<file path="src/rtl/multi_digit_seg_counter.sv">
// multi_digit_seg_counter: prescaled up/down BCD counter with registered active-high 7-segment outputs.
// Define SEG_COUNTER_BLANK_EN to blank leading-zero digits above digit 0.
module multi_digit_seg_counter #(
    parameter int DIGITS = 2,
    parameter int TICK_DIV = 50000000
) (
    input  logic                  CLK,
    input  logic                  RST,
    input  logic                  EN,
    input  logic                  UP,
    input  logic                  LOAD,
    input  logic [4*DIGITS-1:0]   LOAD_VAL,
    output logic [4*DIGITS-1:0]   BCD,
    output logic [7*DIGITS-1:0]   SEG,
    output logic                  WRAP
);
    localparam int CW = $clog2(TICK_DIV);

    logic [CW-1:0]       pre;
    logic [4*DIGITS-1:0] nxt;
    logic [4*DIGITS-1:0] ld;
    logic                tick;
    logic                carry;

    function automatic logic [6:0] enc(input logic [3:0] d);
        case (d)
            4'd0: enc = 7'h3F;
            4'd1: enc = 7'h06;
            4'd2: enc = 7'h5B;
            4'd3: enc = 7'h4F;
            4'd4: enc = 7'h66;
            4'd5: enc = 7'h6D;
            4'd6: enc = 7'h7D;
            4'd7: enc = 7'h07;
            4'd8: enc = 7'h7F;
            4'd9: enc = 7'h6F;
            default: enc = 7'h00;
        endcase
    endfunction

    function automatic logic [7*DIGITS-1:0] render(input logic [4*DIGITS-1:0] v);
`ifdef SEG_COUNTER_BLANK_EN
        logic lead;
        lead = 1'b1;
`endif
        render = '0;
        for (int i = DIGITS - 1; i >= 0; i--) begin
`ifdef SEG_COUNTER_BLANK_EN
            // a digit is blanked only while every digit above it is also zero
            lead = lead && (v[4*i+:4] == 4'd0);
            render[7*i+:7] = (lead && i != 0) ? 7'h00 : enc(v[4*i+:4]);
`else
            render[7*i+:7] = enc(v[4*i+:4]);
`endif
        end
    endfunction

    assign tick = EN && (pre == CW'(TICK_DIV - 1));

    // ripple decimal carry/borrow; the final carry flags a full wrap
    always_comb begin
        nxt = BCD;
        carry = 1'b1;
        for (int i = 0; i < DIGITS; i++) begin
            if (carry) begin
                nxt[4*i+:4] = UP ? ((BCD[4*i+:4] == 4'd9) ? 4'd0 : BCD[4*i+:4] + 4'd1)
                                 : ((BCD[4*i+:4] == 4'd0) ? 4'd9 : BCD[4*i+:4] - 4'd1);
                carry = (BCD[4*i+:4] == (UP ? 4'd9 : 4'd0));
            end
        end
    end

    always_comb begin
        ld = LOAD_VAL;
        for (int i = 0; i < DIGITS; i++)
            ld[4*i+:4] = (LOAD_VAL[4*i+:4] > 4'd9) ? 4'd9 : LOAD_VAL[4*i+:4];
    end

    always_ff @(posedge CLK) begin
        if (RST) begin
            pre  <= '0;
            BCD  <= '0;
            WRAP <= 1'b0;
            SEG  <= render('0);
        end else begin
            WRAP <= 1'b0;
            SEG  <= render(BCD);
            if (LOAD) begin
                BCD <= ld;
                pre <= '0;
            end else if (tick) begin
                BCD  <= nxt;
                pre  <= '0;
                WRAP <= carry;
            end else if (EN) begin
                pre <= pre + 1'b1;
            end
        end
    end
endmodule

</file>
<file path="config.mk">
export PLATFORM = ihp-sg13g2
export DESIGN_NAME = multi_digit_seg_counter
export DESIGN_NICKNAME = d
export VERILOG_FILES = /design/src/rtl/multi_digit_seg_counter.sv
export SDC_FILE = /design/constraint.sdc
export NUM_CORES = 1
export LEC_CHECK = 0
export BUFFER_PORTS_ARGS = -buffer_cell sg13g2_buf_2
export CAP_MARGIN = 5
export CORE_UTILIZATION = 30
export DETAILED_ROUTE_END_ITERATION = 8
export HOLD_SLACK_MARGIN = 0.05
export PLACE_DENSITY = 0.57
export SLEW_MARGIN = 10
export SYNTH_ARGS = -nofsm -noshare
export SYNTH_HDL_FRONTEND = slang
export SYNTH_SLANG_ARGS = --single-unit
</file>
<file path="constraint.sdc">
create_clock -name CLK -period 1.3 [get_ports CLK]
set_input_delay 0.065 -clock CLK [delete_from_list [all_inputs] [get_ports CLK]]
set_output_delay 0.065 -clock CLK [all_outputs]
set_load 0.02 [all_outputs]
</file>
* Word level (Yosys, flattened, before mapping)
Memory sizes are Yosys's and may differ from the RTL's. A register that Yosys moved wholly into a read port is not among the register bits. Index checks and enable logic that the tools add are counted.
Word-level totals: word-level logic and storage cells 40, memories 2, memory bits (read-only) 224, bits in registers 35
Cells by class: equality and inequality tests 5, add/sub/neg operators 5, reductions and logical operators 8, order comparisons 2, bitwise logic cells 2, mux-type cells 12
Memories:
- (no name shown) | words 16, width 7, rd ports 1, clocked after memory_dff 1, wr ports 0, RTL line 26 | case (d)
- (no name shown) | words 16, width 7, rd ports 1, clocked after memory_dff 1, wr ports 0, RTL line 26
Operators by type and width (number):
- two-way mux 4 bit | 10
- adder 26 x 1 -> 26 bit, second input constant | 1
- equality test 26 bit, second input constant | 1
- two-way mux 8 bit | 2
- adder 4 x 1 -> 4 bit, second input constant | 2
- equality test 4 bit | 2
- equality test 4 bit, second input constant | 2
- > comparator 4 bit, second input constant | 2
- zero test 4 bit | 2
- subtractor 4 x 1 -> 4 bit, second input constant | 2
- nonzero test 2 bit | 2
- OR reduction 4 bit | 1
- OR reduction 3 bit | 1
- inverter 1 bit | 2
- AND reduction 2 bit | 1
- logical AND 1 bit | 1

* Depth between registers and ports, before layout
Gate-level depths: netlist of the first run.
word-level depth 6, mapped depth 8

* Worst setup path after synthesis of the first run
No wires, ideal clock.
path kind flip-flop to flip-flop, from register pre[22], to register pre[16], required time 1.182 ns, cell stages (with the launch flop) 8, setup slack 0.042 ns, arrival 1.141 ns, path through dfrbpq_1 and4_1 nand4_1 or4_2 buf_4 nand2_2 buf_8 nor2_1
Between the ends: cells in the longest elaborated chain, start to end 3
Ends and longest elaborated chain:
- from (decl) | RTL line 19 | logic [CW-1:0] pre;
- from (signal assigned) | RTL line 96 | pre <= pre + 1'b1;
- equality test 26 bit | RTL line 58 | assign tick = EN && (pre == CW'(TICK_DIV - 1));
- logical AND 1 bit | RTL line 58
- OR reduction 3 bit (no line)
No other way between the ends. A chain may end at the register's enable or synchronous reset.

* Worst setup path in the final report of the first run
from register pre[8], to register pre[13]
Between the ends: cells in the longest elaborated chain, start to end 3, elaborated cells between the ends (all ways) 4
Ends and longest elaborated chain:
- parallel branches: the longest is 3 deep, another holds adder 26 x 1 -> 26 bit
Parallel ways; which one is timed is not known.

==> out/summary.txt, run 1 <==
HP Class - in2reg
flop and latch count out of synthesis - 49
die outline area - 27740 sq um
Final Max Tran Viols - 0
Compound-Gate Fraction of Synth Area - 10.65%
first-pass GRT wire length - 15010 microns
initial antenna violation count - 0
Post-Syn Area per Cell - 15.88 sq um
Layout Nets - 477
Critical Path Sink - pre[13]$_SDFFE_PP0P_
CP Capture Type - register
hold slack - 0.07203 ns
r2r endpoint - pre[13]$_SDFFE_PP0P_
Initial Utilization - 30.83%
DR pass1 iterations - 4
most common cell after layout, fill and taps aside - tiehi
clock latency at the later pin of the worst-skew pair - 0.23 ns
Syn Inst Count - 327
status - complete, no violations
FF-to-FF path depth - 8
non-filler cells, final - 469
worst slew pin tran - 0.2581 ns
Clock Tree Root - buf_4
Mapped Area - 5193 sq um
CTS Buf Count - 9
DIE HEIGHT - 166.6 microns
FMAX - 783.7 MHz
max-fanout violation count - 0
RR Startpoint - pre[8]$_SDFFE_PP0P_
largest net degree at the start of global routing - 9
number of global-route vias before repair - 2553
Placed Cells - 440
CTS tree - built
RePlAce Congestion - 0.4974
Ports - 36
DRC viols - 0
crit-path cells - buf_1 > nand3_1 > nor4_2 > buf_2 > buf_1 > nand2_1 > xor2_1 > nor2_1
routed via count - 2590
crit path from - pre[8]$_SDFFE_PP0P_
max_cap viols - 0
main combinational cell family by area after synthesis - simple AND/OR/NAND/NOR gates
final number of setup-violating endpoints - 0
violation count after the first detailed-route iteration - 124
Critical Path Start Type - register
# fillers - 1103
H-tree levels - 3
Overflow after GRT - 0
WL per Instance - 19.96 microns
Rows - 34
unrepaired setup endpoints after global routing - yes
critical path data required time - 1.42 ns
r2r setup slk - 0.02 ns
Routed WL - 9359 microns
DP HPWL - 7187 microns
fraction of synthesized area in multiplexers - 1.747%
DRT antenna net count - 0
final period utilization - 98.16%
Worst-path clk slew - 0.05 ns
CP arrival - 1.39 ns
Netlist cell types - 32
Tmin final - 1.276 ns
area of the multi-input gates - 2576 sq um
Longest Clk Path Bufs - 2
Largest stage delay, worst path - 0.20 ns
Seq. cell area - 2402 sq um
crit path max fanout - 6
Pleak - 666.9 nW
clk_skew - 0.004029 ns
peak supply drop - 7.463 mV
Most common cell on crit path - buf_1
ratio of cells with drive above 1 in the final layout - 14.71%
tap cells - 0
slowest stage cell, crit path - dfrbpq_1
# diodes - 0
Die W - 166.6 microns
Pwr Density - 466.2 nW/um^2
Final Hold Viols - 0
Port Buf Inserts - 35
Synth Flop Type - dfrbpq_1
DR vias/cell - 5.522
Layout area overhead - 24.46%
Max-slew headroom - 89.71%
CP Class - reg2reg
number of synthesis warnings - 1
Simple-Gate Fraction of Synth Area - 27.64%
share of the yosys chip area belonging to registers - 46.23%
GRT Overall Usage - 4.549%
TritonCTS Sinks - 49
core area - 16840 sq um
XOR/XNOR share of the synthesized area - 8.945%
most frequent cells in the layout - tiehi, dfrbpq_1, buf_1, nor2_1, buf_2
## repair_timing
item | in CTS | in global routing
cloned | 0 | 0
endpoints found under the hold margin | 5 | 0
resized for setup | 1 | 6
setup endpoints to repair | 21 | 34
hold buffers | 6 | 0
pin swaps | 3 | 16
setup buffers | 1 | 6
## cells by family (layout without fill, tap and decap cells)
group,after synthesis,count (layout)
simple gates,155,155
compound gates,55,55
flops,49,49
xor+xnor,32,32
buf+inv,30,124
mux,5,5
other cells,1,49
## area by class of cell
type | count | area share [%]
multi-input cells | 247 | 39.87
clock inverters | 7 | 0.5896
inverters | 9 | 0.7580
repair buffers | 99 | 14.09
tie cells | 49 | 5.503
flip-flops and latches | 49 | 37.17
clock buffers | 9 | 2.021
## Yosys cell counts, types with 3 or more instances
cell type	n	share of area [%]
a21o_1	3	0.73
a21oi_1	13	2.3
a221oi_1	7	2.0
a22oi_1	3	0.63
and2_1	5	0.87
and3_1	4	0.98
and4_1	5	1.4
buf_1	18	2.5
dfrbpq_1	49	46
inv_1	9	0.94
mux2_1	5	1.7
nand2_1	21	2.9
nand2b_1	7	1.2
nand3_1	17	3.0
nand4_1	12	2.5
nor2_1	45	6.3
nor2b_1	8	1.4
nor3_1	11	1.9
nor4_1	5	1.0
nor4_2	4	1.7
o21ai_1	29	5.1
or2_1	4	0.70
xnor2_1	13	3.6
xor2_1	19	5.3
## power breakdown
| part | switching (W) | internal (W) |
|---|---|---|
| Combinational | 0.000196 | 0.000134 |
| Sequential | 0.0000174 | 0.00205 |
| Clock | 0.000343 | 0.000271 |
| Total | 0.000556 | 0.00246 |
## worst min path at each step
stage,to,cells after the start,startpoint
3_5_place_dp,BCD[7]$_SDFFE_PP0P_,3,LOAD_VAL[7]
4_1_cts,BCD[7]$_SDFFE_PP0P_,3,LOAD
3_3_place_gp,BCD[7]$_SDFFE_PP0P_,3,LOAD_VAL[7]
6_report,BCD[7]$_SDFFE_PP0P_,3,LOAD
2_1_floorplan,BCD[7]$_SDFFE_PP0P_,2,LOAD
5_1_grt,BCD[7]$_SDFFE_PP0P_,3,LOAD
## sequential cells by signal, indices dropped and copies added, names as in the netlist
signal  count
SEG        14
BCD         8
WRAP        1
pre        26
## per-layer routing
layer	track usage, %	vias up	wire length, microns
Metal1	-	1405	-
Metal2	11.98	1118	5152
Metal3	6.829	67	3943
Metal4	0	0	263
Metal5	0	-	0
## per-stage QoR
step | power, W | setup TNS, ns | setup WS, ns | cell area [sq um] | utilization [%]
floorplan | 0.002302 | 0 | 0.04168 | 5541 | -
global placement | 0.002406 | -0.02363 | -0.01738 | 6098 | 36.21
detailed placement | 0.002410 | -0.01423 | -0.007361 | 6098 | 36.21
CTS | 0.003041 | 0 | 0.01572 | 6376 | 37.86
global route | 0.003137 | -0.3959 | -0.06792 | 6463 | 38.38
finish | 0.003013 | 0 | 0.02398 | 6463 | 38.38
## worst max-delay path: cells and delay by family (launching register included)
family	cells	cell delay, ns
buffers and inverters	3	0.35
flip-flops	1	0.20
AND/OR/NAND/NOR	4	0.50
XOR/XNOR	1	0.10
Power figures use the tool's default switching activity.
==> run 2, diff against run 1 <==
Settings changed: CELL_PAD_IN_SITES_DETAIL_PLACEMENT from default to 2, CELL_PAD_IN_SITES_GLOBAL_PLACEMENT from default to 2, PLACE_DENSITY 0.57 to 0.77.
==> run 2 against run 1 <==
Against the previous run:
- critical path depth stayed put
- combinational power increased by 3%
- worst setup slack worse by 0.010 ns
- cell area rose by 1.9%
- die area unchanged
- sequential share of layout area down 0.62 points
- clock power up 3.9%
- cell count is 1.1% higher
- power is 1.2% higher
- utilization is 0.74 points higher
- largest cell class unchanged
- highest routed layer unchanged
==> out/summary.txt, run 2 (synthesis results as in run 1) <==
Largest register FFs - 26
Overflow after GRT - 0
Longest Clk Path Bufs - 2
Max-slew headroom - 91.99%
DRT antenna net count - 0
crit path max fanout - 3
CTS tree - built
Final Max Tran Viols - 0
hold slack - 0.06386 ns
DRT Metal2 WL - 6898 microns
max-fanout violation count - 0
CP Class - reg2reg
worst setup margin - 0.01394 ns
Metal3 wire len - 4293 microns
initial antenna violation count - 0
DR vias/cell - 5.464
number of global-route vias before repair - 2921
Largest stage delay, worst path - 0.20 ns
unrepaired setup endpoints after global routing - yes
# diodes - 0
clk_skew - 0.008586 ns
DP HPWL - 8680 microns
peak supply drop - 9.571 mV
FMAX - 777.6 MHz
dpl ws - -0.04648 ns
Initial Utilization - 30.83%
first-pass GRT wire length - 18700 microns
clock latency at the later pin of the worst-skew pair - 0.24 ns
Most common cell on crit path - buf_2
final period utilization - 98.93%
H-tree levels - 3
violation count after the first detailed-route iteration - 136
final number of setup-violating endpoints - 0
Layout area overhead - 26.87%
die outline area - 27740 sq um
Largest regs - pre (26), SEG (14), BCD (8)
GRT Overall Usage - 5.768%
TritonCTS Sinks - 49
final core utilization - 39.12%
Pwr Total - 0.003050 W
Pwr Density - 463.0 nW/um^2
DRC viols - 0
crit-path cells - and4_1 > nand4_1 > buf_2 > buf_2 > nor4_2 > buf_2 > mux2_1 > o21ai_1
Metal4 Wirelength - 144 microns
core area - 16840 sq um
Critical Path Start Type - register
status - complete, no violations
most frequent cells in the layout - tiehi, buf_2, buf_1, dfrbpq_1, o21ai_1
RePlAce Congestion - 0.4632
Worst-path clk slew - 0.06 ns
Buf/Inv on CP - 3
slowest stage cell, crit path - dfrbpq_1
Routed WL - 11340 microns
Die W - 166.6 microns
Rows - 34
Pleak - 651.1 nW
largest net degree at the start of global routing - 9
tap cells - 0
Clock Tree Root - buf_4
routed via count - 2590
CP Capture Type - register
critical path data required time - 1.41 ns
Final Hold Viols - 0
# fillers - 1175
Most flops, register - pre
WL per Instance - 23.92 microns
DR pass1 iterations - 6
Ports - 36
worst slew pin tran - 0.2009 ns
CP arrival - 1.39 ns
CP delay by family, top - simple AND/OR/NAND/NOR gates
most common cell after layout, fill and taps aside - tiehi
Tmin final - 1.286 ns
max_cap viols - 0
Layout Nets - 482
CTS Buf Count - 9
HP Class - in2reg
ratio of cells with drive above 1 in the final layout - 21.10%
DIE HEIGHT - 166.6 microns
Port Buf Inserts - 35
run 2: where the power goes:
part / internal (W) / switching [W] / total (W)
sequential: 0.00205 / 0.0000200 / 0.00207
combinational: 0.000135 / 0.000206 / 0.000341
clock: 0.000272 / 0.000367 / 0.000639
run 2: path summary, 6_finish.rpt:
check | cells after the start | slack, ns | from | endpoint
hold reg to reg | 2 | 0.36 | pre[0]$_SDFFE_PP0P_ | pre[0]$_SDFFE_PP0P_
hold / removal | 3 | 0.06 | LOAD_VAL[0] | BCD[0]$_SDFFE_PP0P_
setup reg to reg | 8 | 0.01 | pre[20]$_SDFFE_PP0P_ | BCD[7]$_SDFFE_PP0P_
setup / recovery | 8 | 0.01 | pre[20]$_SDFFE_PP0P_ | BCD[7]$_SDFFE_PP0P_
run 2: worst register-to-register path, stage by stage (launching register included):
cell and delay, ns:
dfrbpq_1 0.20, and4_1 0.20, nand4_1 0.11, buf_2 0.12
buf_2 0.08, nor4_2 0.09, buf_2 0.13, mux2_1 0.17
o21ai_1 0.07
run 2: timing repair:
action                                  4_1_cts  5_1_grt
setup buffers                                 4        8
gates resized for setup                      23       17
hold buffers                                  4        0
endpoints found under the hold margin         4        0
pin swaps                                    24       14
endpoints found under the setup margin       32       33
run 2: cell type report:
type,instances,area [sq um],area share [%]
sequential,49,2408,36.55
timing repair buffer,104,958.0,14.54
inverter,9,48.99,0.7436
multi-input combinational,247,2649,40.21
clock inverter,7,38.10,0.5784
clock buffer,9,130.6,1.983
tie,49,355.6,5.398
run 2: per-layer routing:
| metal | up-vias | share of wire (%) | global-route usage [%] |
|---|---|---|---|
| Metal3 | 27 | 38 | 7.868 |
| Metal5 | - | 0 | 0 |
| Metal1 | 1413 | - | - |
| Metal2 | 1150 | 61 | 16.17 |
| Metal4 | 0 | 1.3 | 0.06548 |
run 2: through the flow:
step | instance area [sq um] | TNS, ns | cells
global placement | 6080 | -0.4903 | 442
CTS | 6461 | -0.2404 | 466
floorplan | 5541 | 0 | 375
finish | 6588 | 0 | 474
global route | 6588 | -1.221 | 474
detailed placement | 6080 | -1.100 | 442
==> run 3, diff against run 2 <==
Settings changed: CORE_ASPECT_RATIO from default to 0.8.
==> run 3 against run 2 <==
Against the previous run:
- routed wire length increased by 6.3%
- highest routed layer unchanged
- sequential share of layout area shrank 0.37 points
- register-to-register slack better by 0.03 ns
- maximum frequency is 2.2% higher
- clock skew shrank 0.0029 ns
==> out/summary.txt, run 3 (synthesis results as in run 1) <==
status - complete, no violations
CP Capture Type - register
Critical Path Start Type - register
WL per Instance - 25.11 microns
Final Max Tran Viols - 0
crit path from - pre[22]$_SDFFE_PP0P_
FMAX - 794.5 MHz
CP Depth - 9
CP arrival - 1.32 ns
DP HPWL - 9222 microns
Max-slew headroom - 90.50%
DRT Metal2 WL - 6695 microns
final number of setup-violating endpoints - 0
most frequent cells in the layout - buf_1, tiehi, dfrbpq_1, nor2_1, buf_2
slowest stage cell, crit path - and4_1
# diodes - 0
P_sw - 0.0006359 W
# fillers - 1141
Pwr Density - 502.9 nW/um^2
CP Class - reg2reg
CTS tree - built
Longest Clk Path Bufs - 2
Overflow after GRT - 0
HP Class - in2reg
Largest stage delay, worst path - 0.20 ns
TritonCTS Sinks - 49
largest net degree at the start of global routing - 9
Routed WL - 12050 microns
final period utilization - 96.82%
Post-DP Area - 6122 sq um
DIE HEIGHT - 152.7 microns
non-filler cells, final - 480
worst slew pin tran - 0.2381 ns
Final Hold Viols - 0
Worst-path clk slew - 0.03 ns
peak supply drop - 7.464 mV
routed via count - 2653
Most flops, register - pre
Layout Nets - 488
CP delay by family, top - simple AND/OR/NAND/NOR gates
ratio of cells with drive above 1 in the final layout - 16.88%
RR Startpoint - pre[22]$_SDFFE_PP0P_
most common cell after layout, fill and taps aside - buf_1
Die W - 182.1 microns
Placed Cells - 447
r2r endpoint - BCD[2]$_SDFFE_PP0P_
Sw Ratio - 18.98%
Design Area, Final - 6661 sq um
DRT antenna net count - 0
FF-to-FF path depth - 9
H-tree levels - 3
Critical Path Sink - BCD[2]$_SDFFE_PP0P_
initial antenna violation count - 0
Clock Tree Root - buf_8
dpl ws - -0.05597 ns
crit-path cells - and4_1 > nand4_1 > buf_2 > buf_1 > nor4_2 > buf_4 > buf_1 > nand3b_1 > nand3_1
Layout area overhead - 28.27%
crit path max fanout - 5
Ports - 36
Largest register FFs - 26
GRT Overall Usage - 6.000%
Largest regs - pre (26), SEG (14), BCD (8)
Clk pwr share - 28.0%
DR vias/cell - 5.527
Buf/Inv on CP - 4
clock latency at the later pin of the worst-skew pair - 0.18 ns
Most common cell on crit path - buf_1
violation count after the first detailed-route iteration - 151
critical path data required time - 1.36 ns
core area - 16600 sq um
CTS Hold Bufs - 0
hold slack - 0.09039 ns
max-fanout violation count - 0
RePlAce Congestion - 0.4912
clk_skew - 0.005652 ns
Port Buf Inserts - 35
Metal3 wire len - 5199 microns
Initial Utilization - 31.28%
Rows - 30
Pleak - 638.0 nW
Pint - 0.002713 W
worst setup margin - 0.04132 ns
r2r setup slk - 0.04 ns
first-pass GRT wire length - 19220 microns
Sequential Power Share - 62.1%
unrepaired setup endpoints after global routing - yes
tap cells - 0
Metal4 Wirelength - 160 microns
final core utilization - 40.12%
max_cap viols - 0
Tmin final - 1.259 ns
Comb power frac - 10.0%
DRC viols - 0
CTS Buf Count - 9
top layer in use - Metal4
number of global-route vias before repair - 2916
die outline area - 27800 sq um
DR pass1 iterations - 4
==> run 3: changes by cell type in the layout (fill, tap and decap cells not counted), moves of 2 or more <==
cell	before	now
nor2_2	24	6
buf_8	4	16
dlygate4sd3_1	4	0
buf_4	11	5
nor2_1	23	41
nor3_2	2	0
nor3_1	9	11
buf_2	48	41
buf_1	46	57
==> run 3: how the worst min path moves through the flow <==
stage / start / to / slack [ns] / depth (start not counted)
floorplan: LOAD / BCD[7]$_SDFFE_PP0P_ / 0.16 / 2
global placement: LOAD_VAL[3] / BCD[0]$_SDFFE_PP0P_ / 0.27 / 3
detailed placement: LOAD_VAL[7] / BCD[7]$_SDFFE_PP0P_ / 0.28 / 3
CTS: LOAD_VAL[7] / BCD[7]$_SDFFE_PP0P_ / 0.08 / 3
global route: LOAD_VAL[3] / BCD[0]$_SDFFE_PP0P_ / 0.08 / 3
finish: LOAD_VAL[7] / BCD[7]$_SDFFE_PP0P_ / 0.09 / 3
==> run 3: per-layer routing <==
metal	vias to the layer above	GRT usage [%]
Metal1	1433	-
Metal2	1193	15.46
Metal3	27	9.238
Metal4	0	0
Metal5	-	0
==> run 3: power by group through the flow <==
| stage | clock network (W) | logic, W | registers (W) |
|---|---|---|---|
| floorplan | 0 | 0.000185 | 0.00212 |
| global placement | 0 | 0.000312 | 0.00210 |
| detailed placement | 0 | 0.000323 | 0.00210 |
| CTS | 0.000966 | 0.000326 | 0.00208 |
| global route | 0.00103 | 0.000377 | 0.00208 |
| finish | 0.000937 | 0.000334 | 0.00208 |
==> run 3: area by class of cell <==
| cell class | count | area, sq um | share of cell area, % |
|---|---|---|---|
| tie | 49 | 355.6 | 5.339 |
| multi-input combinational | 247 | 2573 | 38.63 |
| sequential | 49 | 2410 | 36.18 |
| clock buffer | 9 | 212.3 | 3.187 |
| timing repair buffer | 110 | 1023 | 15.36 |
| inverter | 9 | 48.99 | 0.7355 |
| clock inverter | 7 | 38.10 | 0.5721 |
==> run 3: through the flow <==
stage / setup TNS [ns] / power (W)
after floorplan: 0 / 0.002302
after global placement: -0.07543 / 0.002408
after detailed placement: -0.3675 / 0.002421
after CTS: 0 / 0.003370
after global routing: -0.4724 / 0.003485
final: 0 / 0.003350
==> run 3: tightest hold or removal path: stages <==
cell and delay, ns:
buf_2 0.08, nand3_1 0.05, o21ai_1 0.05
==> run 3: repair_timing <==
action | 4_1_cts | 5_1_grt
pin swaps | 5 | 22
endpoints found under the setup margin | 29 | 32
resized for setup | 1 | 27
endpoints found under the hold margin | 0 | 0
setup buffers | 8 | 9
